This run uses the ASAP7 PDK with modified .lib files. The gates' delay, capacitance and power values were changed, so the results differ from those of the original ASAP7. The other PDK files (.lef, .gds, wire RC) are unchanged.

**src/rtl/circ_queue_fifo.sv**
```systemverilog
// Circular-buffer FIFO with {flag, value} pointers, so any depth >= 2 works.
// One-cycle latency, no fall-through; flush clears pointers but not storage.
module circ_queue_fifo #(
    parameter int ENTRIES    = 6,
    parameter int DATA_WIDTH = 32,
    parameter int PTR_WIDTH  = $clog2(ENTRIES),
    parameter int CNT_WIDTH  = $clog2(ENTRIES + 1)
) (
    input  logic                  clk_i,
    input  logic                  rst_i,
    input  logic                  flush_i,
    input  logic                  enq_valid_i,
    output logic                  enq_ready_o,
    input  logic [DATA_WIDTH-1:0] enq_data_i,
    output logic                  deq_valid_o,
    input  logic                  deq_ready_i,
    output logic [DATA_WIDTH-1:0] deq_data_o,
    output logic [CNT_WIDTH-1:0]  count_o,
    output logic                  full_o,
    output logic                  empty_o
);

    localparam logic [PTR_WIDTH-1:0] LAST_VAL  = PTR_WIDTH'(ENTRIES - 1);
    localparam logic [CNT_WIDTH:0]   ENTRIES_W = (CNT_WIDTH + 1)'(ENTRIES);
    localparam int                   PAD       = CNT_WIDTH + 1 - PTR_WIDTH;

    logic [DATA_WIDTH-1:0] r_mem [ENTRIES];
    logic                  r_enq_flag;
    logic                  r_deq_flag;
    logic [PTR_WIDTH-1:0]  r_enq_val;
    logic [PTR_WIDTH-1:0]  r_deq_val;

    logic                  w_full;
    logic                  w_empty;
    logic                  w_enq_fire;
    logic                  w_deq_fire;
    logic [PTR_WIDTH-1:0]  w_enq_val_nxt;
    logic [PTR_WIDTH-1:0]  w_deq_val_nxt;
    logic                  w_enq_flag_nxt;
    logic                  w_deq_flag_nxt;
    logic [CNT_WIDTH:0]    w_enq_wide;
    logic [CNT_WIDTH:0]    w_deq_wide;
    logic [CNT_WIDTH:0]    w_count_wide;

    // Status depends only on pointer state, never on the opposite port's inputs.
    assign w_empty = (r_enq_flag == r_deq_flag) && (r_enq_val == r_deq_val);
    assign w_full  = (r_enq_flag != r_deq_flag) && (r_enq_val == r_deq_val);

    assign w_enq_fire = enq_valid_i && !w_full && !flush_i;
    assign w_deq_fire = deq_ready_i && !w_empty && !flush_i;

    assign w_enq_val_nxt  = (r_enq_val == LAST_VAL) ? '0 : r_enq_val + 1'b1;
    assign w_enq_flag_nxt = (r_enq_val == LAST_VAL) ? ~r_enq_flag : r_enq_flag;
    assign w_deq_val_nxt  = (r_deq_val == LAST_VAL) ? '0 : r_deq_val + 1'b1;
    assign w_deq_flag_nxt = (r_deq_val == LAST_VAL) ? ~r_deq_flag : r_deq_flag;

    assign w_enq_wide   = {{PAD{1'b0}}, r_enq_val};
    assign w_deq_wide   = {{PAD{1'b0}}, r_deq_val};
    assign w_count_wide = (r_enq_flag == r_deq_flag) ? (w_enq_wide - w_deq_wide)
                                                     : (ENTRIES_W + w_enq_wide - w_deq_wide);

    assign count_o     = w_count_wide[CNT_WIDTH-1:0];
    assign full_o      = w_full;
    assign empty_o     = w_empty;
    assign enq_ready_o = !w_full;
    assign deq_valid_o = !w_empty;
    assign deq_data_o  = r_mem[r_deq_val];

    always_ff @(posedge clk_i or posedge rst_i) begin
        if (rst_i) begin
            r_enq_flag <= 1'b0;
            r_enq_val  <= '0;
            r_deq_flag <= 1'b0;
            r_deq_val  <= '0;
        end else if (flush_i) begin
            r_enq_flag <= 1'b0;
            r_enq_val  <= '0;
            r_deq_flag <= 1'b0;
            r_deq_val  <= '0;
        end else begin
            if (w_enq_fire) begin
                r_enq_flag <= w_enq_flag_nxt;
                r_enq_val  <= w_enq_val_nxt;
            end
            if (w_deq_fire) begin
                r_deq_flag <= w_deq_flag_nxt;
                r_deq_val  <= w_deq_val_nxt;
            end
        end
    end

    // Storage is deliberately left out of reset and flush.
    always_ff @(posedge clk_i) begin
        if (w_enq_fire) begin
            r_mem[r_enq_val] <= enq_data_i;
        end
    end

endmodule

```
**config.mk**
```make
export PLATFORM = asap7
export DESIGN_NAME = circ_queue_fifo
export DESIGN_NICKNAME = d
export VERILOG_FILES = /design/src/rtl/circ_queue_fifo.sv
export SDC_FILE = /design/constraint.sdc
export NUM_CORES = 1
export LEC_CHECK = 0
export ABC_CLOCK_PERIOD_IN_PS = 470
export BUFFER_PORTS_ARGS = -buffer_cell BUFx2_ASAP7_75t_R
export CORE_ASPECT_RATIO = 1.75
export CORE_MARGIN = 1
export CORE_UTILIZATION = 50
export CORNER = TC
export CTS_BUF_LIST = BUFx8_ASAP7_75t_R
export CTS_CLUSTER_SIZE = 25
export DETAILED_ROUTE_END_ITERATION = 16
export PLACE_DENSITY = 0.7
export SETUP_SLACK_MARGIN = 20.0
export SYNTH_ARGS = -nofsm -noshare
export SYNTH_HDL_FRONTEND = slang
export SYNTH_SLANG_ARGS = --single-unit
export TC_NLDM_LIB_FILES = /design/modified/asap7sc7p5t_AO_RVT_TT_nldm_211120.lib /design/modified/asap7sc7p5t_INVBUF_RVT_TT_nldm_220122.lib /design/modified/asap7sc7p5t_OA_RVT_TT_nldm_211120.lib /design/modified/asap7sc7p5t_SIMPLE_RVT_TT_nldm_211120.lib /design/modified/asap7sc7p5t_SEQ_RVT_TT_nldm_220123.lib
```
**constraint.sdc**
```tcl
# times in ps, capacitances in fF
create_clock -name clk_i -period 470 [get_ports clk_i]
set_input_delay 0 -clock clk_i [delete_from_list [all_inputs] [get_ports clk_i]]
set_output_delay 0 -clock clk_i [all_outputs]
set_load 2 [all_outputs]
```
**asap7_excerpts/config.mk**
```make
# Excerpt of asap7/config.mk
# A value set with ?= is a default, which the design's own settings replace.
export DONT_USE_CELLS          = *x1p*_ASAP7* *xp*_ASAP7*
export DONT_USE_CELLS          += SDF* ICG*
export IO_PLACER_H             ?= M4
export IO_PLACER_V             ?= M5
export MIN_ROUTING_LAYER       ?= M2
export MIN_CLK_ROUTING_LAYER   ?= M4
export MAX_ROUTING_LAYER       ?= M7
```
**asap7_excerpts/tech.lef**
```lef
# Excerpt of asap7/lef/asap7_tech_1x_201209.lef
LAYER M1
  TYPE ROUTING ;
  DIRECTION VERTICAL ;
  PITCH 0.036 ;
  WIDTH 0.018 ;
END M1
LAYER M2
  TYPE ROUTING ;
  DIRECTION HORIZONTAL ;
  WIDTH 0.018 ;
  PITCH 0.045 0.036 ;
END M2
LAYER M3
  TYPE ROUTING ;
  DIRECTION VERTICAL ;
  PITCH 0.036 ;
  WIDTH 0.018 ;
END M3
LAYER M4
  TYPE ROUTING ;
  DIRECTION HORIZONTAL ;
  PITCH 0.048 ;
  WIDTH 0.024 ;
END M4
LAYER M5
  TYPE ROUTING ;
  DIRECTION VERTICAL ;
  PITCH 0.048 ;
  WIDTH 0.024 ;
END M5
LAYER M6
  TYPE ROUTING ;
  DIRECTION HORIZONTAL ;
  PITCH 0.064 ;
  WIDTH 0.032 ;
END M6
LAYER M7
  TYPE ROUTING ;
  DIRECTION VERTICAL ;
  PITCH 0.064 ;
  WIDTH 0.032 ;
  TYPE ROUTING ;
  DIRECTION VERTICAL ;
END M7
# Excerpt of asap7/lef/asap7sc7p5t_28_R_1x_220121a.lef
SITE asap7sc7p5t
  CLASS CORE ;
  SIZE 0.054 BY 0.270 ;
END asap7sc7p5t
```
**asap7_excerpts/setRC.tcl**
```tcl
# Excerpt of asap7/setRC.tcl
# kohm/um and fF/um, for estimates until the routed wires are extracted.
set_layer_rc -layer M2 -resistance 4.62311E-02 -capacitance 1.84542E-01
set_layer_rc -layer M3 -resistance 3.63251E-02 -capacitance 1.53955E-01
set_layer_rc -layer M4 -resistance 2.03083E-02 -capacitance 1.89434E-01
set_layer_rc -layer M5 -resistance 1.93005E-02 -capacitance 1.71593E-01
set_layer_rc -layer M6 -resistance 1.18619E-02 -capacitance 1.76146E-01
set_layer_rc -layer M7 -resistance 1.25311E-02 -capacitance 1.47030E-01
set_wire_rc -signal -resistance 3.23151E-02 -capacitance 1.73323E-01
set_wire_rc -clock -resistance 5.13971E-02 -capacitance 1.44549E-01
```
**asap7_excerpts/modified/cells.lib**
```liberty
/* modified .lib (not the original values) */
/* An excerpt, not the whole library; the values are the modified ones that the flow read. Cells:
   for some kinds of gate, the type with the most total area after synthesis (run 1). Some cells of
   the worst setup path after layout (run 1) are included. Some of that path's arcs have their delay
   table, with only the index points near the path's slews and loads. Of an arc's conditions, only
   those that set its delay on the path are kept. The other tables are samples, cut to their first
   index points. All files have the units and conditions of the first. Other cells, attributes and
   tables are omitted. */
/* /design/modified/asap7sc7p5t_AO_RVT_TT_nldm_211120.lib (modified) */
library (asap7sc7p5t_AO_RVT_TT_nldm_211120) {
  delay_model : table_lookup;
  capacitive_load_unit (1,ff);
  leakage_power_unit : "1pW";
  time_unit : "1ps";
  voltage_unit : "1V";
  nom_voltage : 0.7;
  lu_table_template (delay_template_7x7_x1) {
    variable_1 : input_net_transition;
    variable_2 : total_output_net_capacitance;
  }
  power_lut_template (power_template_7x7_x1) {
    variable_1 : input_transition_time;
    variable_2 : total_output_net_capacitance;
  }
  cell (AO21x1_ASAP7_75t_R) {
    area : 0.08748;
    leakage_power () {
      value : 246.306;
    }
    pin (Y) {
      direction : output;
      function : "(A1 * A2) + (B)";
      timing () {
        related_pin : "A1";
        timing_sense : positive_unate;
        timing_type : combinational;
        cell_rise (delay_template_7x7_x1) {
          index_1 ("5, 10");
          index_2 ("0.72, 1.44, 2.88");
          values ( \
            "15.9871, 19.1249, 24.8267", \
            "17.0494, 20.1857, 25.8823" \
          );
        }
      }
      internal_power () {
        related_pin : "B";
        when : "(!A1 * !A2)";
        rise_power (power_template_7x7_x1) {
          index_1 ("5, 10, 20");
          index_2 ("0.72, 1.44, 2.88");
          values ( \
            "0.121286, 0.126151, 0.130134", \
            "0.116294, 0.120884, 0.125014", \
            "0.111403, 0.115272, 0.120482" \
          );
        }
      }
    }
    pin (A1) {
      direction : input;
      capacitance : 0.522663;
      rise_capacitance : 0.522663;
      fall_capacitance : 0.51463;
    }
    pin (A2) {
      direction : input;
      capacitance : 0.535819;
      rise_capacitance : 0.535819;
      fall_capacitance : 0.535433;
    }
    pin (B) {
      direction : input;
      capacitance : 0.536493;
      rise_capacitance : 0.530639;
      fall_capacitance : 0.536493;
    }
  }
}
/* /design/modified/asap7sc7p5t_INVBUF_RVT_TT_nldm_220122.lib (modified) */
library (asap7sc7p5t_INVBUF_RVT_TT_nldm_211120) {
  lu_table_template (delay_template_7x7_x1) {
    variable_1 : input_net_transition;
    variable_2 : total_output_net_capacitance;
  }
  cell (BUFx2_ASAP7_75t_R) {
    area : 0.0729;
    leakage_power () {
      value : 231.924;
    }
    pin (Y) {
      direction : output;
      function : "A";
    }
    pin (A) {
      direction : input;
      capacitance : 0.411395;
      rise_capacitance : 0.411395;
      fall_capacitance : 0.411357;
    }
  }
  cell (BUFx6f_ASAP7_75t_R) {
    area : 0.1458;
    pin (Y) {
      direction : output;
      function : "A";
      timing () {
        related_pin : "A";
        timing_sense : positive_unate;
        timing_type : combinational;
        cell_rise (delay_template_7x7_x1) {
          index_1 ("20, 40, 80, 160");
          index_2 ("5.76, 11.52, 23.04");
          values ( \
            "29.4358, 35.0762, 45.6358", \
            "36.1636, 41.866, 52.4783", \
            "45.3585, 51.16, 61.7861", \
            "57.5914, 63.6884, 74.3498" \
          );
        }
      }
    }
    pin (A) {
      direction : input;
      capacitance : 0.92621;
      rise_capacitance : 0.925301;
      fall_capacitance : 0.92621;
    }
  }
  cell (INVx1_ASAP7_75t_R) {
    area : 0.04374;
    leakage_power () {
      value : 92.5974;
    }
    pin (Y) {
      direction : output;
      function : "!A";
      timing () {
        related_pin : "A";
        timing_sense : negative_unate;
        timing_type : combinational;
        cell_rise (delay_template_7x7_x1) {
          index_1 ("5, 10");
          index_2 ("0.72, 1.44, 2.88");
          values ( \
            "7.87415, 11.219, 17.7561", \
            "9.91727, 13.2421, 19.7367" \
          );
        }
      }
    }
    pin (A) {
      direction : input;
      capacitance : 0.588932;
      rise_capacitance : 0.588932;
      fall_capacitance : 0.588665;
    }
  }
}
/* /design/modified/asap7sc7p5t_OA_RVT_TT_nldm_211120.lib (modified) */
library (asap7sc7p5t_OA_RVT_TT_nldm_211120) {
  lu_table_template (delay_template_7x7_x1) {
    variable_1 : input_net_transition;
    variable_2 : total_output_net_capacitance;
  }
  power_lut_template (power_template_7x7_x1) {
    variable_1 : input_transition_time;
    variable_2 : total_output_net_capacitance;
  }
  cell (OA21x2_ASAP7_75t_R) {
    area : 0.10206;
    leakage_power () {
      value : 385.874;
    }
    pin (Y) {
      direction : output;
      function : "(A1 * B) + (A2 * B)";
      timing () {
        related_pin : "A2";
        timing_sense : positive_unate;
        timing_type : combinational;
        cell_fall (delay_template_7x7_x1) {
          index_1 ("80, 160");
          index_2 ("1.44, 2.88");
          values ( \
            "61.8179, 67.1424", \
            "79.2566, 84.9774" \
          );
        }
      }
      internal_power () {
        related_pin : "B";
        when : "(!A1 * A2)";
        rise_power (power_template_7x7_x1) {
          index_1 ("5, 10, 20");
          index_2 ("1.44, 2.88, 5.76");
          values ( \
            "0.145887, 0.152937, 0.16009", \
            "0.142777, 0.149614, 0.15695", \
            "0.139262, 0.142428, 0.150395" \
          );
        }
      }
    }
    pin (A1) {
      direction : input;
      capacitance : 0.510309;
      rise_capacitance : 0.503373;
      fall_capacitance : 0.510309;
    }
    pin (A2) {
      direction : input;
      capacitance : 0.5381;
      rise_capacitance : 0.53721;
      fall_capacitance : 0.5381;
    }
    pin (B) {
      direction : input;
      capacitance : 0.526842;
      rise_capacitance : 0.526842;
      fall_capacitance : 0.519902;
    }
  }
}
/* /design/modified/asap7sc7p5t_SIMPLE_RVT_TT_nldm_211120.lib (modified) */
library (asap7sc7p5t_SIMPLE_RVT_TT_nldm_211120) {
  lu_table_template (delay_template_7x7_x1) {
    variable_1 : input_net_transition;
    variable_2 : total_output_net_capacitance;
  }
  cell (AND3x1_ASAP7_75t_R) {
    area : 0.08748;
    leakage_power () {
      value : 206.558;
    }
    pin (Y) {
      direction : output;
      function : "(A * B * C)";
    }
    pin (A) {
      direction : input;
      capacitance : 0.460009;
      rise_capacitance : 0.4595;
      fall_capacitance : 0.460009;
    }
    pin (B) {
      direction : input;
      capacitance : 0.431352;
      rise_capacitance : 0.431352;
      fall_capacitance : 0.422059;
    }
    pin (C) {
      direction : input;
      capacitance : 0.430786;
      rise_capacitance : 0.430786;
      fall_capacitance : 0.420636;
    }
  }
  cell (AND4x2_ASAP7_75t_R) {
    area : 0.11664;
    pin (Y) {
      direction : output;
      function : "(A * B * C * D)";
      timing () {
        related_pin : "A";
        timing_sense : positive_unate;
        timing_type : combinational;
        cell_rise (delay_template_7x7_x1) {
          index_1 ("5, 10, 20");
          index_2 ("2.88, 5.76");
          values ( \
            "59.5921, 71.8348", \
            "61.2862, 73.4853", \
            "65.3301, 77.5158" \
          );
        }
      }
    }
    pin (A) {
      direction : input;
      capacitance : 0.4634;
      rise_capacitance : 0.462645;
      fall_capacitance : 0.4634;
    }
    pin (B) {
      direction : input;
      capacitance : 0.429901;
      rise_capacitance : 0.429901;
      fall_capacitance : 0.421373;
    }
    pin (C) {
      direction : input;
      capacitance : 0.427973;
      rise_capacitance : 0.427973;
      fall_capacitance : 0.418419;
    }
    pin (D) {
      direction : input;
      capacitance : 0.441336;
      rise_capacitance : 0.441336;
      fall_capacitance : 0.43144;
    }
  }
  cell (NAND2x1_ASAP7_75t_R) {
    area : 0.08748;
    leakage_power () {
      value : 182.471;
    }
    pin (Y) {
      direction : output;
      function : "(!A) + (!B)";
      timing () {
        related_pin : "A";
        timing_sense : negative_unate;
        timing_type : combinational;
        cell_rise (delay_template_7x7_x1) {
          index_1 ("5, 10, 20");
          index_2 ("0.72, 1.44");
          values ( \
            "16.3958, 21.0793", \
            "19.1061, 23.9433", \
            "24.8861, 29.6321" \
          );
        }
      }
    }
    pin (A) {
      direction : input;
      capacitance : 0.901067;
      rise_capacitance : 0.901067;
      fall_capacitance : 0.868114;
    }
    pin (B) {
      direction : input;
      capacitance : 0.901201;
      rise_capacitance : 0.899847;
      fall_capacitance : 0.901201;
    }
  }
  cell (NOR2x1_ASAP7_75t_R) {
    area : 0.08748;
    leakage_power () {
      value : 91.9103;
    }
    pin (Y) {
      direction : output;
      function : "(!A * !B)";
    }
    pin (A) {
      direction : input;
      capacitance : 0.971319;
      rise_capacitance : 0.934831;
      fall_capacitance : 0.971319;
    }
    pin (B) {
      direction : input;
      capacitance : 0.986665;
      rise_capacitance : 0.986665;
      fall_capacitance : 0.984269;
    }
  }
  cell (NOR2x2_ASAP7_75t_R) {
    area : 0.1458;
    pin (Y) {
      direction : output;
      function : "(!A * !B)";
      timing () {
        related_pin : "B";
        timing_sense : negative_unate;
        timing_type : combinational;
        cell_fall (delay_template_7x7_x1) {
          index_1 ("20, 40, 80");
          index_2 ("23.04, 46.08, 92.16");
          values ( \
            "50.6157, 89.9, 168.596", \
            "58.0557, 97.2753, 175.814", \
            "73.4311, 112.809, 191.023" \
          );
        }
      }
    }
    pin (A) {
      direction : input;
      capacitance : 1.87287;
      rise_capacitance : 1.80676;
      fall_capacitance : 1.87287;
    }
    pin (B) {
      direction : input;
      capacitance : 1.98931;
      rise_capacitance : 1.98931;
      fall_capacitance : 1.98221;
    }
  }
  cell (OR3x1_ASAP7_75t_R) {
    area : 0.08748;
    leakage_power () {
      value : 203.5;
    }
    pin (Y) {
      direction : output;
      function : "(A) + (B) + (C)";
      timing () {
        related_pin : "A";
        timing_sense : positive_unate;
        timing_type : combinational;
        cell_rise (delay_template_7x7_x1) {
          index_1 ("5, 10, 20");
          index_2 ("0.72, 1.44");
          values ( \
            "17.9613, 22.0927", \
            "20.2235, 24.3471", \
            "24.1048, 28.2384" \
          );
        }
      }
    }
    pin (A) {
      direction : input;
      capacitance : 0.579679;
      rise_capacitance : 0.579679;
      fall_capacitance : 0.577624;
    }
    pin (B) {
      direction : input;
      capacitance : 0.542001;
      rise_capacitance : 0.530908;
      fall_capacitance : 0.542001;
    }
    pin (C) {
      direction : input;
      capacitance : 0.542281;
      rise_capacitance : 0.530154;
      fall_capacitance : 0.542281;
    }
  }
  cell (TIEHIx1_ASAP7_75t_R) {
    area : 0.04374;
    leakage_power () {
      value : 1.06974;
    }
    pin (H) {
      direction : output;
      function : "1";
    }
  }
  cell (XNOR2x2_ASAP7_75t_R) {
    area : 0.16038;
    leakage_power () {
      value : 276.748;
    }
    pin (Y) {
      direction : output;
      function : "(A * B) + (!A * !B)";
      timing () {
        related_pin : "B";
        timing_sense : negative_unate;
        timing_type : combinational;
        when : "!A";
        cell_rise (delay_template_7x7_x1) {
          index_1 ("10, 20");
          index_2 ("1.44, 2.88");
          values ( \
            "31.5216, 34.9989", \
            "34.6855, 38.189" \
          );
        }
      }
    }
    pin (A) {
      direction : input;
      capacitance : 0.982382;
      rise_capacitance : 0.978077;
      fall_capacitance : 0.982382;
    }
    pin (B) {
      direction : input;
      capacitance : 0.949751;
      rise_capacitance : 0.949751;
      fall_capacitance : 0.844128;
    }
  }
}
/* /design/modified/asap7sc7p5t_SEQ_RVT_TT_nldm_220123.lib (modified) */
library (asap7sc7p5t_SEQ_RVT_TT_nldm_220123) {
  lu_table_template (delay_template_7x7) {
    variable_1 : input_net_transition;
    variable_2 : total_output_net_capacitance;
  }
  power_lut_template (passive_power_template_7x1) {
    variable_1 : input_transition_time;
  }
  cell (DFFASRHQNx1_ASAP7_75t_R) {
    area : 0.37908;
    pin (QN) {
      direction : output;
      function : "IQN";
      timing () {
        related_pin : "CLK";
        timing_sense : non_unate;
        timing_type : rising_edge;
        cell_fall (delay_template_7x7) {
          index_1 ("20, 40, 80");
          index_2 ("2.88, 5.76");
          values ( \
            "92.5519, 109.744", \
            "99.8066, 117.004", \
            "110.329, 127.531" \
          );
        }
      }
    }
    pin (CLK) {
      direction : input;
      capacitance : 0.486044;
      rise_capacitance : 0.486044;
      fall_capacitance : 0.484151;
    }
    pin (D) {
      direction : input;
      capacitance : 0.589763;
      rise_capacitance : 0.589763;
      fall_capacitance : 0.586693;
    }
    pin (RESETN) {
      direction : input;
      capacitance : 0.776779;
      rise_capacitance : 0.776779;
      fall_capacitance : 0.77419;
    }
    pin (SETN) {
      direction : input;
      capacitance : 1.13342;
      rise_capacitance : 1.1311;
      fall_capacitance : 1.13342;
    }
    ff (IQN,IQNN) {
      clear : "!SETN";
      clocked_on : "CLK";
      next_state : "!D";
      preset : "!RESETN";
    }
  }
  cell (DFFHQNx1_ASAP7_75t_R) {
    area : 0.2916;
    leakage_power () {
      value : 464.069;
    }
    pin (QN) {
      direction : output;
      function : "IQN";
    }
    pin (CLK) {
      direction : input;
      capacitance : 0.498473;
      rise_capacitance : 0.49819;
      fall_capacitance : 0.498473;
      internal_power () {
        when : "(!D * !QN)";
        fall_power (passive_power_template_7x1) {
          index_1 ("5, 10");
          values ( \
            "0.80911, 0.804271" \
          );
        }
      }
    }
    pin (D) {
      direction : input;
      capacitance : 0.586763;
      rise_capacitance : 0.586763;
      fall_capacitance : 0.583491;
    }
    ff (IQN,IQNN) {
      clocked_on : "CLK";
      next_state : "!D";
    }
  }
}
```
(results with the modified .lib)
After elaboration in Yosys (flattened, before gate mapping)
Memories as Yosys holds them, arrays and structs flattened.
Cells that the tools add are included.
{ "totals": {"memories": 1, "wordCells": 47, "reg_bits": 8, "ramBits": 192, "input_bits": 37, "output_inout_bits": 39} }
{ "mem_list": {"columns": ["name", "depth", "width", "read_ports", "rd_clocked_by_memory_dff", "write_ports", "line", "source"], "rows": [
  ["r_mem", 6, 32, 1, 0, 1, "27", "logic [DATA_WIDTH-1:0] r_mem [ENTRIES];"]
]} }
{ "op_classes": {"add_sub_neg": 5, "n_reduce_logical": 15, "n_eq_ne": 5, "muxes": 15, "bitwise": 2} }
{ "op_table": {"columns": ["op", "count"], "rows": [
  ["3-bit two-way mux", 7],
  ["1-bit two-way mux", 8],
  ["2-bit nonzero test", 4],
  ["3-bit by 1-bit adder with 3-bit output (second input constant)", 2],
  ["3-bit equality test (second input constant)", 2],
  ["1-bit logical AND", 6],
  ["3-bit subtractor", 2],
  ["2-bit AND reduction", 2],
  ["3-bit adder (first input constant)", 1],
  ["3-bit equality test", 1],
  ["1-bit zero test", 3],
  ["1-bit NOT", 2],
  ["1-bit equality test", 1],
  ["1-bit inequality test", 1]
]} }

Depth between registers and ports, before layout
Gate-level depths: netlist (run 1).
{ "depth": {"ltp_word": 7, "ltp_mapped": 8, "mapped_depth_nobuf": 5} }

Least setup slack after synthesis (run 1)
OpenSTA, ideal clock, no wires.
{ "synth_path": {"path_type": "register to register", "startpoint": "register r_deq_flag", "endpoint": "memory r_mem[2][10]", "stages_incl_launch_ff": 8, "period_less_slack_ps": 370.6, "setup_time_ps": 26.1, "n_path_buf": 3, "required_time_ps": 443.9, "t_arrival_ps": 344.4, "path_slack_ps": 99.4, "path_cell_list": "DFFASRHQNx1 -> XOR2x2 -> AND4x1 -> BUFx6f -> BUFx12f -> BUFx4f -> OR3x1 -> OA21x2"} }
{ "synth_via": {"elab_chain_cells": 7} }
{ "synth_rtl": {"columns": ["item", "line", "source"], "rows": [
  ["start: declaration", "29", "logic r_deq_flag;"],
  ["start signal: assignment", "86", "r_deq_flag <= w_deq_flag_nxt;"],
  ["1-bit inequality test", "47", "assign w_full = (r_enq_flag != r_deq_flag) && (r_enq_val == r_deq_val);"],
  ["1-bit logical AND", "47", null],
  ["1-bit zero test", "49", "assign w_enq_fire = enq_valid_i && !w_full && !flush_i;"],
  ["1-bit logical AND (2 in a row)", "49", null],
  ["1-bit two-way mux", "94", "if (w_enq_fire) begin"],
  ["1-bit two-way mux (implied by the code)", "95", "r_mem[r_enq_val] <= enq_data_i;"],
  ["end: declaration", "27", null]
]} }
Every way passes these cells.

Worst setup path after layout (run 1)
{ "layout_path": {"startpoint": "register r_deq_val[1]", "endpoint": "memory r_mem[3][16]"} }
{ "layout_via": {"elab_chain_cells": 7} }
{ "layout_rtl": {"columns": ["item", "line", "source"], "rows": [
  ["start: declaration", "31", "logic [PTR_WIDTH-1:0] r_deq_val;"],
  ["start signal: assignment", "87", "r_deq_val <= w_deq_val_nxt;"],
  ["3-bit equality test", "47", null],
  ["1-bit logical AND", "47", null],
  ["1-bit zero test", "49", null],
  ["1-bit logical AND (2 in a row)", "49", null],
  ["1-bit two-way mux", "94", null],
  ["1-bit two-way mux (implied by the code)", "95", null]
]} }
Every way passes these cells.

Cells and area after synthesis (run 1), for the excerpt's cell types
{ "synth_cells_by_type": {"columns": ["cell_type", "count", "area_um2"], "rows": [
  ["DFFHQNx1", 192, 55.987],
  ["AO21x1", 166, 14.522],
  ["OA21x2", 128, 13.064],
  ["OR3x1", 132, 11.547],
  ["INVx1", 172, 7.523],
  ["NAND2x1", 68, 5.949],
  ["BUFx2", 73, 5.322],
  ["AND3x1", 37, 3.237],
  ["NOR2x1", 36, 3.149],
  ["DFFASRHQNx1", 8, 3.033],
  ["BUFx6f", 14, 2.041],
  ["XNOR2x2", 7, 1.123],
  ["NOR2x2", 4, 0.583],
  ["TIEHIx1", 1, 0.044],
  ["other types (14)", 132, 15.178],
  ["all cells", 1170, 142.301]
]} }

Slew, load and delay along the final worst setup path (run 1)
Loads are pin plus wire capacitance. Wire resistance can move a delay away from a plain table lookup.
{ "layout_path_start": {"path_type": "register to register", "launch_clock_arrival_ps": 86.3} }
{ "layout_arcs": {"columns": ["cell_type", "pins", "edge_in_out", "wire_delay_in_ps", "in_slew_ps", "load_cap_fF", "cell_delay_ps"], "rows": [
  ["DFFASRHQNx1", "CLK->QN", "rise->fall", 0.0, 25.7, 3.05, 95.6],
  ["BUFx3", "A->Y", "fall->fall", 0.2, 50.7, 1.73, 41.2],
  ["XNOR2x2", "B->Y", "fall->rise", 0.2, 13.7, 2.39, 34.9],
  ["AND4x2", "A->Y", "rise->rise", 0.3, 18.1, 4.53, 71.0],
  ["BUFx6f", "A->Y", "rise->rise", 1.1, 50.8, 18.83, 49.4],
  ["NOR2x2", "B->Y", "rise->fall", 1.3, 46.9, 29.22, 67.7],
  ["OA21x2", "A2->Y", "fall->fall", 8.5, 123.1, 0.67, 68.2]
]} }
{ "layout_path_end": {"t_arrival_ps": 525.8, "required_time_ps": 549.1, "path_slack_ps": 23.2} }

(results with the modified .lib)
==> load_flow_metrics.sql, run 1 <==
INSERT INTO impl_metrics (metric_group, metric, value, unit) VALUES
('clocking', 'cts_max_path_buffers', '2', ''),
('logic_synthesis', 'netlist_instances', '1170', ''),
('detailed_routing', 'via_density_per_instance', '7.16', ''),
('placed_design', 'detailedPlacementHpwl', '1970', 'um'),
('worst_setup_path', 'crit-reg2reg-launch', 'r_deq_val[1]$_DFFE_PP0P_', ''),
('layout', 'proportion_of_layout_cells_with_a_drive_suffix_above_1', '35.6', '%'),
('clocking', 'tritoncts_num_sinks', '200', ''),
('min_path', 'hold_path_end', 'r_mem[3][11]$_DFFE_PP_', ''),
('floorplan', 'core-area', '281', 'um^2'),
('logic_synthesis', 'postSynthRegisterBits', '200', ''),
('sta', 'finalClockSkew', '6.38', 'ps'),
('floorplan', 'initial_core_util', '50.6', '%'),
('power_and_ir_drop', 'power.leakage', '0.289', 'uW'),
('floorplan', 'floorplan.rows', '82', ''),
('worst_setup_path', 'crit_type', 'flop to flop', ''),
('worst_setup_path', 'critPathLaunchType', 'flop', ''),
('sta', 'hold_violations', '0', ''),
('floorplan', 'chipHeight', '24.3', 'um'),
('layout', 'final.fill_count', '1573', ''),
('sta', 'unrepaired_setup_endpoints_after_global_routing', 'yes', ''),
('detailed_routing', 'wl', '3280', 'um'),
('layout', 'antenna_cells_inserted', '0', ''),
('logic_synthesis', 'synth_ff_type', 'DFFHQNx1_ASAP7_75t_R', ''),
('outcome', 'result_of_the_run', 'completed', ''),
('worst_setup_path', 'timing.rr.end', 'r_mem[3][16]$_DFFE_PP_', ''),
('logic_synthesis', 'synth_comb_area_leader', 'compound AO/OA/AOI/OAI gates', ''),
('logic_synthesis', 'synth_simple_gate_area_share', '18.4', '%'),
('layout', 'total_area_of_multi_input_combinational_cells', '67.0', 'um^2'),
('logic_synthesis', 'post_synth_instance_area', '142', 'um^2'),
('clocking', 'clock_tree.htree_level_count', '4', ''),
('floorplan', 'dieArea', '359', 'um^2'),
('sta', 'layout_worst_path_cycle_share', '95.1', '%'),
('logic_synthesis', 'synth-seq-area-share', '41.5', '%'),
('worst_setup_path', 'worst_case_register_to_register_setup_slack', '23', 'ps'),
('layout', 'nets', '1368', ''),
('detailed_routing', 'num_vias', '10800', ''),
('global_routing', 'first_pass_grt_wire_length', '5050', 'um'),
('floorplan', 'die_width', '14.8', 'um'),
('global_routing', 'total_grt_overflow', '0', ''),
('clocking', 'inserted_clock_buffers', '17', ''),
('detailed_routing', 'final_antenna_net_count', '0', ''),
('logic_synthesis', 'synth_adder_area_share', '0', '%'),
('logic_synthesis', 'postSynthAreaPerCell', '0.122', 'um^2'),
('worst_setup_path', 'cp_max_fo', '33', ''),
('worst_setup_path', 'reg2regPathDepth', '6', ''),
('clocking', 'clk-insertion-delay-late', '87', 'ps'),
('sta', 'finalMaxSlewViolations', '0', ''),
('layout', 'layout-area-overhead-vs-synth', '14.0', '%'),
('global_routing', 'number_of_global_route_vias_before_repair', '9956', ''),
('global_routing', 'globalRouteTotalUtil', '11.3', '%'),
('logic_synthesis', 'synth-compound-area-share', '27.6', '%'),
('placed_design', 'gp_routability_congestion', '0.532', ''),
('detailed_routing', 'routed_wire_length_per_instance', '2.18', 'um'),
('sta', 'fmax', '2240', 'MHz'),
('sta', 'tightest_slew', '177', 'ps'),
('power_and_ir_drop', 'power-per-cell-area', '11800', 'nW/um^2'),
('clocking', 'tritoncts', 'built', ''),
('sta', 'worst_slew_margin_rel', '44.7', '%'),
('sta', 'totalNegativeSetupSlack', '0', 'ps'),
('worst_setup_path', 'worst-endpoint-required', '549', 'ps'),
('layout', 'most_frequent_cells_in_the_layout', 'BUFx2_ASAP7_75t_R (192), DFFHQNx1_ASAP7_75t_R (192), INVx1_ASAP7_75t_R (172)', ''),
('floorplan', 'io_pins', '76', ''),
('sta', 'setup_viol', '0', ''),
('worst_setup_path', 'arrival_time_of_data_at_the_critical_path_endpoint', '526', 'ps'),
('global_routing', 'grt_start_max_net_pins', '99', ''),
('clocking', 'cts.reportedPaths.clkPinSlew', '26', 'ps'),
('detailed_routing', 'drtPass1Iterations', '4', ''),
('worst_setup_path', 'crit_path_end_kind', 'flop', ''),
('min_path', 'holdCritStartpoint', 'enq_data_i[11]', ''),
('min_path', 'worstHoldPathType', 'input port to flop', ''),
('sta', 'holdWs', '4.81', 'ps');
per-layer routing:
metal / vias up / track usage, % / routed length [um]
M2: 5897 / 22.8 / 1100
M3: 613 / 26.4 / 1850
M6: 0 / 0 / 0
M7: - / 0 / 0
M1: 4221 / - / -
M4: 69 / 2.01 / 266
M5: 0 / 2.83 / 70
flip-flops by register name, indices dropped and copies added (netlist names):
register	count
r_deq_flag	1
r_deq_val	3
r_enq_flag	1
r_enq_val	3
r_mem	192
stage by stage:
| stage | util (%) | setup slack (ps) | instances | area [um^2] |
|---|---|---|---|---|
| final | 57.8 | 23.2 | 1508 | 162 |
| after floorplan | - | 99.4 | 1177 | 143 |
| after global routing | 57.8 | 14.6 | 1508 | 162 |
| after detailed placement | 52.5 | 59.5 | 1348 | 148 |
| after global placement | 52.5 | 57.3 | 1348 | 148 |
| after CTS | 57.4 | 20.6 | 1498 | 161 |
worst max-delay path, cell delays in order (launching register included):
cell                     delay, ps
DFFASRHQNx1_ASAP7_75t_R         96
BUFx3_ASAP7_75t_R               41
XNOR2x2_ASAP7_75t_R             35
AND4x2_ASAP7_75t_R              71
BUFx6f_ASAP7_75t_R              49
NOR2x2_ASAP7_75t_R              68
OA21x2_ASAP7_75t_R              68
synth_stat cells, types with 8 or more instances:
master / instances / area share (%)
AND3x1_ASAP7_75t_R: 37 / 2.3
AO21x1_ASAP7_75t_R: 166 / 10
AOI21x1_ASAP7_75t_R: 32 / 2.6
BUFx2_ASAP7_75t_R: 73 / 3.7
BUFx3_ASAP7_75t_R: 9 / 0.55
BUFx6f_ASAP7_75t_R: 14 / 1.4
DFFASRHQNx1_ASAP7_75t_R: 8 / 2.1
DFFHQNx1_ASAP7_75t_R: 192 / 39
INVx1_ASAP7_75t_R: 172 / 5.3
NAND2x1_ASAP7_75t_R: 68 / 4.2
NOR2x1_ASAP7_75t_R: 36 / 2.2
OA211x2_ASAP7_75t_R: 65 / 5.3
OA21x2_ASAP7_75t_R: 128 / 9.2
OR3x1_ASAP7_75t_R: 132 / 8.1
kinds of logic (layout without fill, tap and decap cells):
| logic type | Yosys count | count (layout) |
|---|---|---|
| buffers and inverters | 273 | 440 |
| XOR/XNOR | 9 | 9 |
| other | 1 | 8 |
| AND/OR/NAND/NOR | 293 | 293 |
| AO/OA/AOI/OAI | 394 | 394 |
| flip-flops | 200 | 200 |
repair_timing:
action / CTS / global route
setup buffers: 1 / 8
gates cloned: 1 / 1
pin swaps: 0 / 1
hold endpoints to repair: 208 / 2
hold buffers: 116 / 1
setup endpoints to repair: 33 / 22
resized for setup: 18 / 4
how the worst max path moves through the flow:
stage / cells after the start / start / end
6_report: 6 / r_deq_val[1]$_DFFE_PP0P_ / r_mem[3][16]$_DFFE_PP_
5_1_grt: 6 / r_deq_val[1]$_DFFE_PP0P_ / r_mem[3][16]$_DFFE_PP_
4_1_cts: 7 / r_deq_val[1]$_DFFE_PP0P_ / deq_data_o[21]
3_5_place_dp: 7 / r_deq_val[1]$_DFFE_PP0P_ / deq_data_o[21]
3_3_place_gp: 7 / r_deq_val[1]$_DFFE_PP0P_ / deq_data_o[21]
2_1_floorplan: 7 / r_deq_flag$_DFFE_PP0P_ / r_mem[2][10]$_DFFE_PP_
final cells by class:
| class | instances | area share (%) |
|---|---|---|
| Timing Repair Buffer | 235 | 11.9 |
| Tie cell | 8 | 0.216 |
| Clock inverter | 15 | 0.755 |
| Tap cell | 164 | 2.95 |
| Multi-Input combinational cell | 696 | 41.3 |
| Clock buffer | 17 | 1.83 |
| Sequential cell | 200 | 36.4 |
| Inverter | 173 | 4.71 |
power by group:
part	switching [uW]	internal [uW]
Clock	179	153
Sequential	69.6	1010
Combinational	208	300
No activity file was read; power rests on OpenSTA's default activity.
==> run 2: changes to the inputs <==
--- a/config.mk
+++ b/config.mk
@@ -5,7 +5,7 @@
 export SDC_FILE = /design/constraint.sdc
 export NUM_CORES = 1
 export LEC_CHECK = 0
-export ABC_CLOCK_PERIOD_IN_PS = 470
+export ABC_CLOCK_PERIOD_IN_PS = 490
 export BUFFER_PORTS_ARGS = -buffer_cell BUFx2_ASAP7_75t_R
 export CORE_ASPECT_RATIO = 1.75
 export CORE_MARGIN = 1
==> constraint.sdc (replaced) <==
# times in ps, capacitances in fF
create_clock -name clk_i -period 490 [get_ports clk_i]
set_input_delay 0 -clock clk_i [delete_from_list [all_inputs] [get_ports clk_i]]
set_output_delay 0 -clock clk_i [all_outputs]
set_load 2 [all_outputs]
(results with the modified .lib)
==> run 2 against run 1 <==
Effect of this change: design area down 1.1%; sequential share of layout area rose by 0.39 points; power decreased by 4.1%; critical path depth shrank 1; clock skew fell by 0.79 ps; first-iteration DRC count fell by 3.1%; sequential cell count unchanged; global-route usage shrank 0.11 points.
==> load_flow_metrics.sql, run 2 (synthesis results as in run 1) <==
INSERT INTO impl_metrics (metric_group, metric, value, unit) VALUES
('outcome', 'result_of_the_run', 'completed', ''),
('global_routing', 'first_pass_grt_wire_length', '5030', 'um'),
('floorplan', 'chipHeight', '24.3', 'um'),
('placed_design', 'placement.io_buffers', '75', ''),
('sta', 'setup_viol', '0', ''),
('job', 'drv.max_cap_violation_count', '0', ''),
('clocking', 'root_buffer', 'BUFx8_ASAP7_75t_R', ''),
('detailed_routing', 'via_density_per_instance', '7.33', ''),
('worst_setup_path', 'worst-endpoint-required', '490', 'ps'),
('worst_setup_path', 'crit_path_end_kind', 'primary output', ''),
('layout', 'most_frequent_cells_in_the_layout', 'BUFx2_ASAP7_75t_R (195), DFFHQNx1_ASAP7_75t_R (192), INVx1_ASAP7_75t_R (174)', ''),
('layout', 'top_register', 'r_mem', ''),
('min_path', 'worstHoldPathType', 'input port to async pin', ''),
('detailed_routing', 'drt_drc_violations_left', '0', ''),
('sta', 'post-route-min-period', '467', 'ps'),
('layout', 'antenna_cells_inserted', '0', ''),
('layout', 'largest_registers', 'r_mem x192, r_deq_val x3, r_enq_val x3', ''),
('layout', 'nets', '1356', ''),
('clocking', 'clk-insertion-delay-late', '86', 'ps'),
('placed_design', 'detailedPlacementHpwl', '1940', 'um'),
('detailed_routing', 'final_antenna_net_count', '0', ''),
('layout', 'final.fill_count', '1600', ''),
('layout', 'largest_register_ff_count', '192', ''),
('layout', 'layout_commonest_cell', 'BUFx2_ASAP7_75t_R', ''),
('global_routing', 'total_grt_overflow', '0', ''),
('sta', 'finalClockSkew', '5.59', 'ps'),
('worst_setup_path', 'critical-path-slowest-cell', 'DFFASRHQNx1_ASAP7_75t_R', ''),
('sta', 'finalMaxSlewViolations', '0', ''),
('sta', 'totalNegativeSetupSlack', '0', 'ps'),
('sta', 'tightest_slew', '224', 'ps'),
('layout', 'layout-area-overhead-vs-synth', '12.8', '%'),
('sta', 'hold_violations', '0', ''),
('sta', 'fmax', '2140', 'MHz'),
('detailed_routing', 'drtPass1Iterations', '4', ''),
('worst_setup_path', 'crit_type', 'flop to primary output', ''),
('detailed_routing', 'm3RoutedLength', '1780', 'um'),
('floorplan', 'dieArea', '359', 'um^2'),
('global_routing', 'grt_start_max_net_pins', '99', ''),
('worst_setup_path', 'path_cells', 'BUFx10 -> NAND2x1 -> OA211x2 -> AO21x1 -> BUFx2', ''),
('global_routing', 'number_of_global_route_vias_before_repair', '9918', ''),
('floorplan', 'initial_core_util', '50.6', '%'),
('sta', 'layout_worst_path_cycle_share', '95.3', '%'),
('sta', 'unrepaired_setup_endpoints_after_global_routing', 'no', ''),
('worst_setup_path', 'cp_max_fo', '98', ''),
('detailed_routing', 'drt_first_iter_violations', '251', ''),
('sta', 'worst_slew_margin_rel', '30.0', '%'),
('floorplan', 'floorplan.rows', '82', ''),
('detailed_routing', 'm4_wirelength', '269', 'um'),
('worst_setup_path', 'arrival_time_of_data_at_the_critical_path_endpoint', '467', 'ps'),
('floorplan', 'die_width', '14.8', 'um'),
('power_and_ir_drop', 'power.leakage', '0.283', 'uW'),
('clocking', 'cts.reportedPaths.clkPinSlew', '25', 'ps'),
('power_and_ir_drop', 'power-per-cell-area', '11500', 'nW/um^2'),
('floorplan', 'core-area', '281', 'um^2'),
('floorplan', 'io_pins', '76', ''),
('detailed_routing', 'drt-m2-wl', '1160', 'um'),
('detailed_routing', 'num_vias', '10968', ''),
('clocking', 'clock_tree.htree_level_count', '4', ''),
('global_routing', 'globalRouteTotalUtil', '11.2', '%'),
('detailed_routing', 'routed_wire_length_per_instance', '2.22', 'um'),
('worst_setup_path', 'critPathMaxStageDelay', '97', 'ps'),
('worst_setup_path', 'critPathLaunchType', 'flop', ''),
('clocking', 'tritoncts', 'built', ''),
('placed_design', 'gp_routability_congestion', '0.546', ''),
('clocking', 'cts_max_path_buffers', '2', ''),
('detailed_routing', 'wl', '3330', 'um'),
('clocking', 'tritoncts_num_sinks', '200', ''),
('power_and_ir_drop', 'worst_ir_drop_vdd', '3.66', 'mV'),
('worst_setup_path', 'cp_top_family', 'buffers and inverters', ''),
('layout', 'proportion_of_layout_cells_with_a_drive_suffix_above_1', '34.9', '%'),
('clocking', 'inserted_clock_buffers', '17', ''),
('worst_setup_path', 'total_buffers_and_inverters_traversed_by_the_critical_path', '2', ''),
('power_and_ir_drop', 'finalPower', '1840', 'uW');
[run 2: per-layer routing]
metal | GRT usage, % | part of all wire (%)
M6 | 0 | 0
M7 | 0 | 0
M5 | 3.74 | 3.8
M3 | 24.6 | 53
M2 | 23.4 | 35
M4 | 2.32 | 8.1
[run 2: worst min-delay path: stages]
cell               delay (ps)
BUFx2_ASAP7_75t_R          19
BUFx2_ASAP7_75t_R          23
BUFx2_ASAP7_75t_R          23
BUFx2_ASAP7_75t_R          24
INVx1_ASAP7_75t_R           8
BUFx2_ASAP7_75t_R          38
[run 2: worst paths after layout]
kind,startpoint,cells past startpoint,slack (ps),to
max,r_deq_val[0]$_DFFE_PP0P_,5,23,deq_data_o[19]
min,rst_i,6,4,r_deq_flag$_DFFE_PP0P_
max reg2reg,r_deq_val[1]$_DFFE_PP0P_,7,41,r_mem[0][9]$_DFFE_PP_
min reg2reg,r_mem[5][29]$_DFFE_PP_,2,76,r_mem[5][29]$_DFFE_PP_
max in group asynchronous,rst_i,6,460,r_enq_val[2]$_DFFE_PP0P_
min in group clk_i,enq_data_i[19],4,6,r_mem[2][19]$_DFFE_PP_
[run 2: cell type report]
class                      instances  area [um^2]  share of cell area, %
clock buffer                      17         2.97                   1.85
clock inverter                    15         1.01                  0.627
inverter                         173         7.67                   4.78
multi-input combinational        696         67.0                   41.7
sequential                       200         59.0                   36.8
tap                              164         4.78                   2.98
tie                                8        0.350                  0.218
timing repair buffer             223         17.8                   11.1
[run 2: through the flow]
stage | hold WS (ps) | cell area (um^2) | cells | setup slack (ps) | utilization, %
6_report | 3.91 | 161 | 1496 | 23.1 | 57.1
5_1_grt | 0.0593 | 161 | 1496 | 20.8 | 57.1
3_5_place_dp | 18.7 | 147 | 1340 | 12.9 | 52.2
2_1_floorplan | -8.66 | 143 | 1177 | 119 | -
4_1_cts | 0.0593 | 159 | 1482 | 21.3 | 56.5
3_3_place_gp | 18.7 | 147 | 1340 | 19.3 | 52.2
[run 2: what timing repair did]
item	in CTS	in global routing
setup endpoints to repair	34	34
gates resized for setup	11	11
setup buffers	0	2
hold endpoints to repair	208	17
hold buffers	110	10
gates cloned	0	2
[run 2: power breakdown]
| group | switching [uW] | internal, uW |
|---|---|---|
| sequential | 67.0 | 967 |
| combinational | 202 | 284 |
| clock | 171 | 147 |
| total | 441 | 1400 |
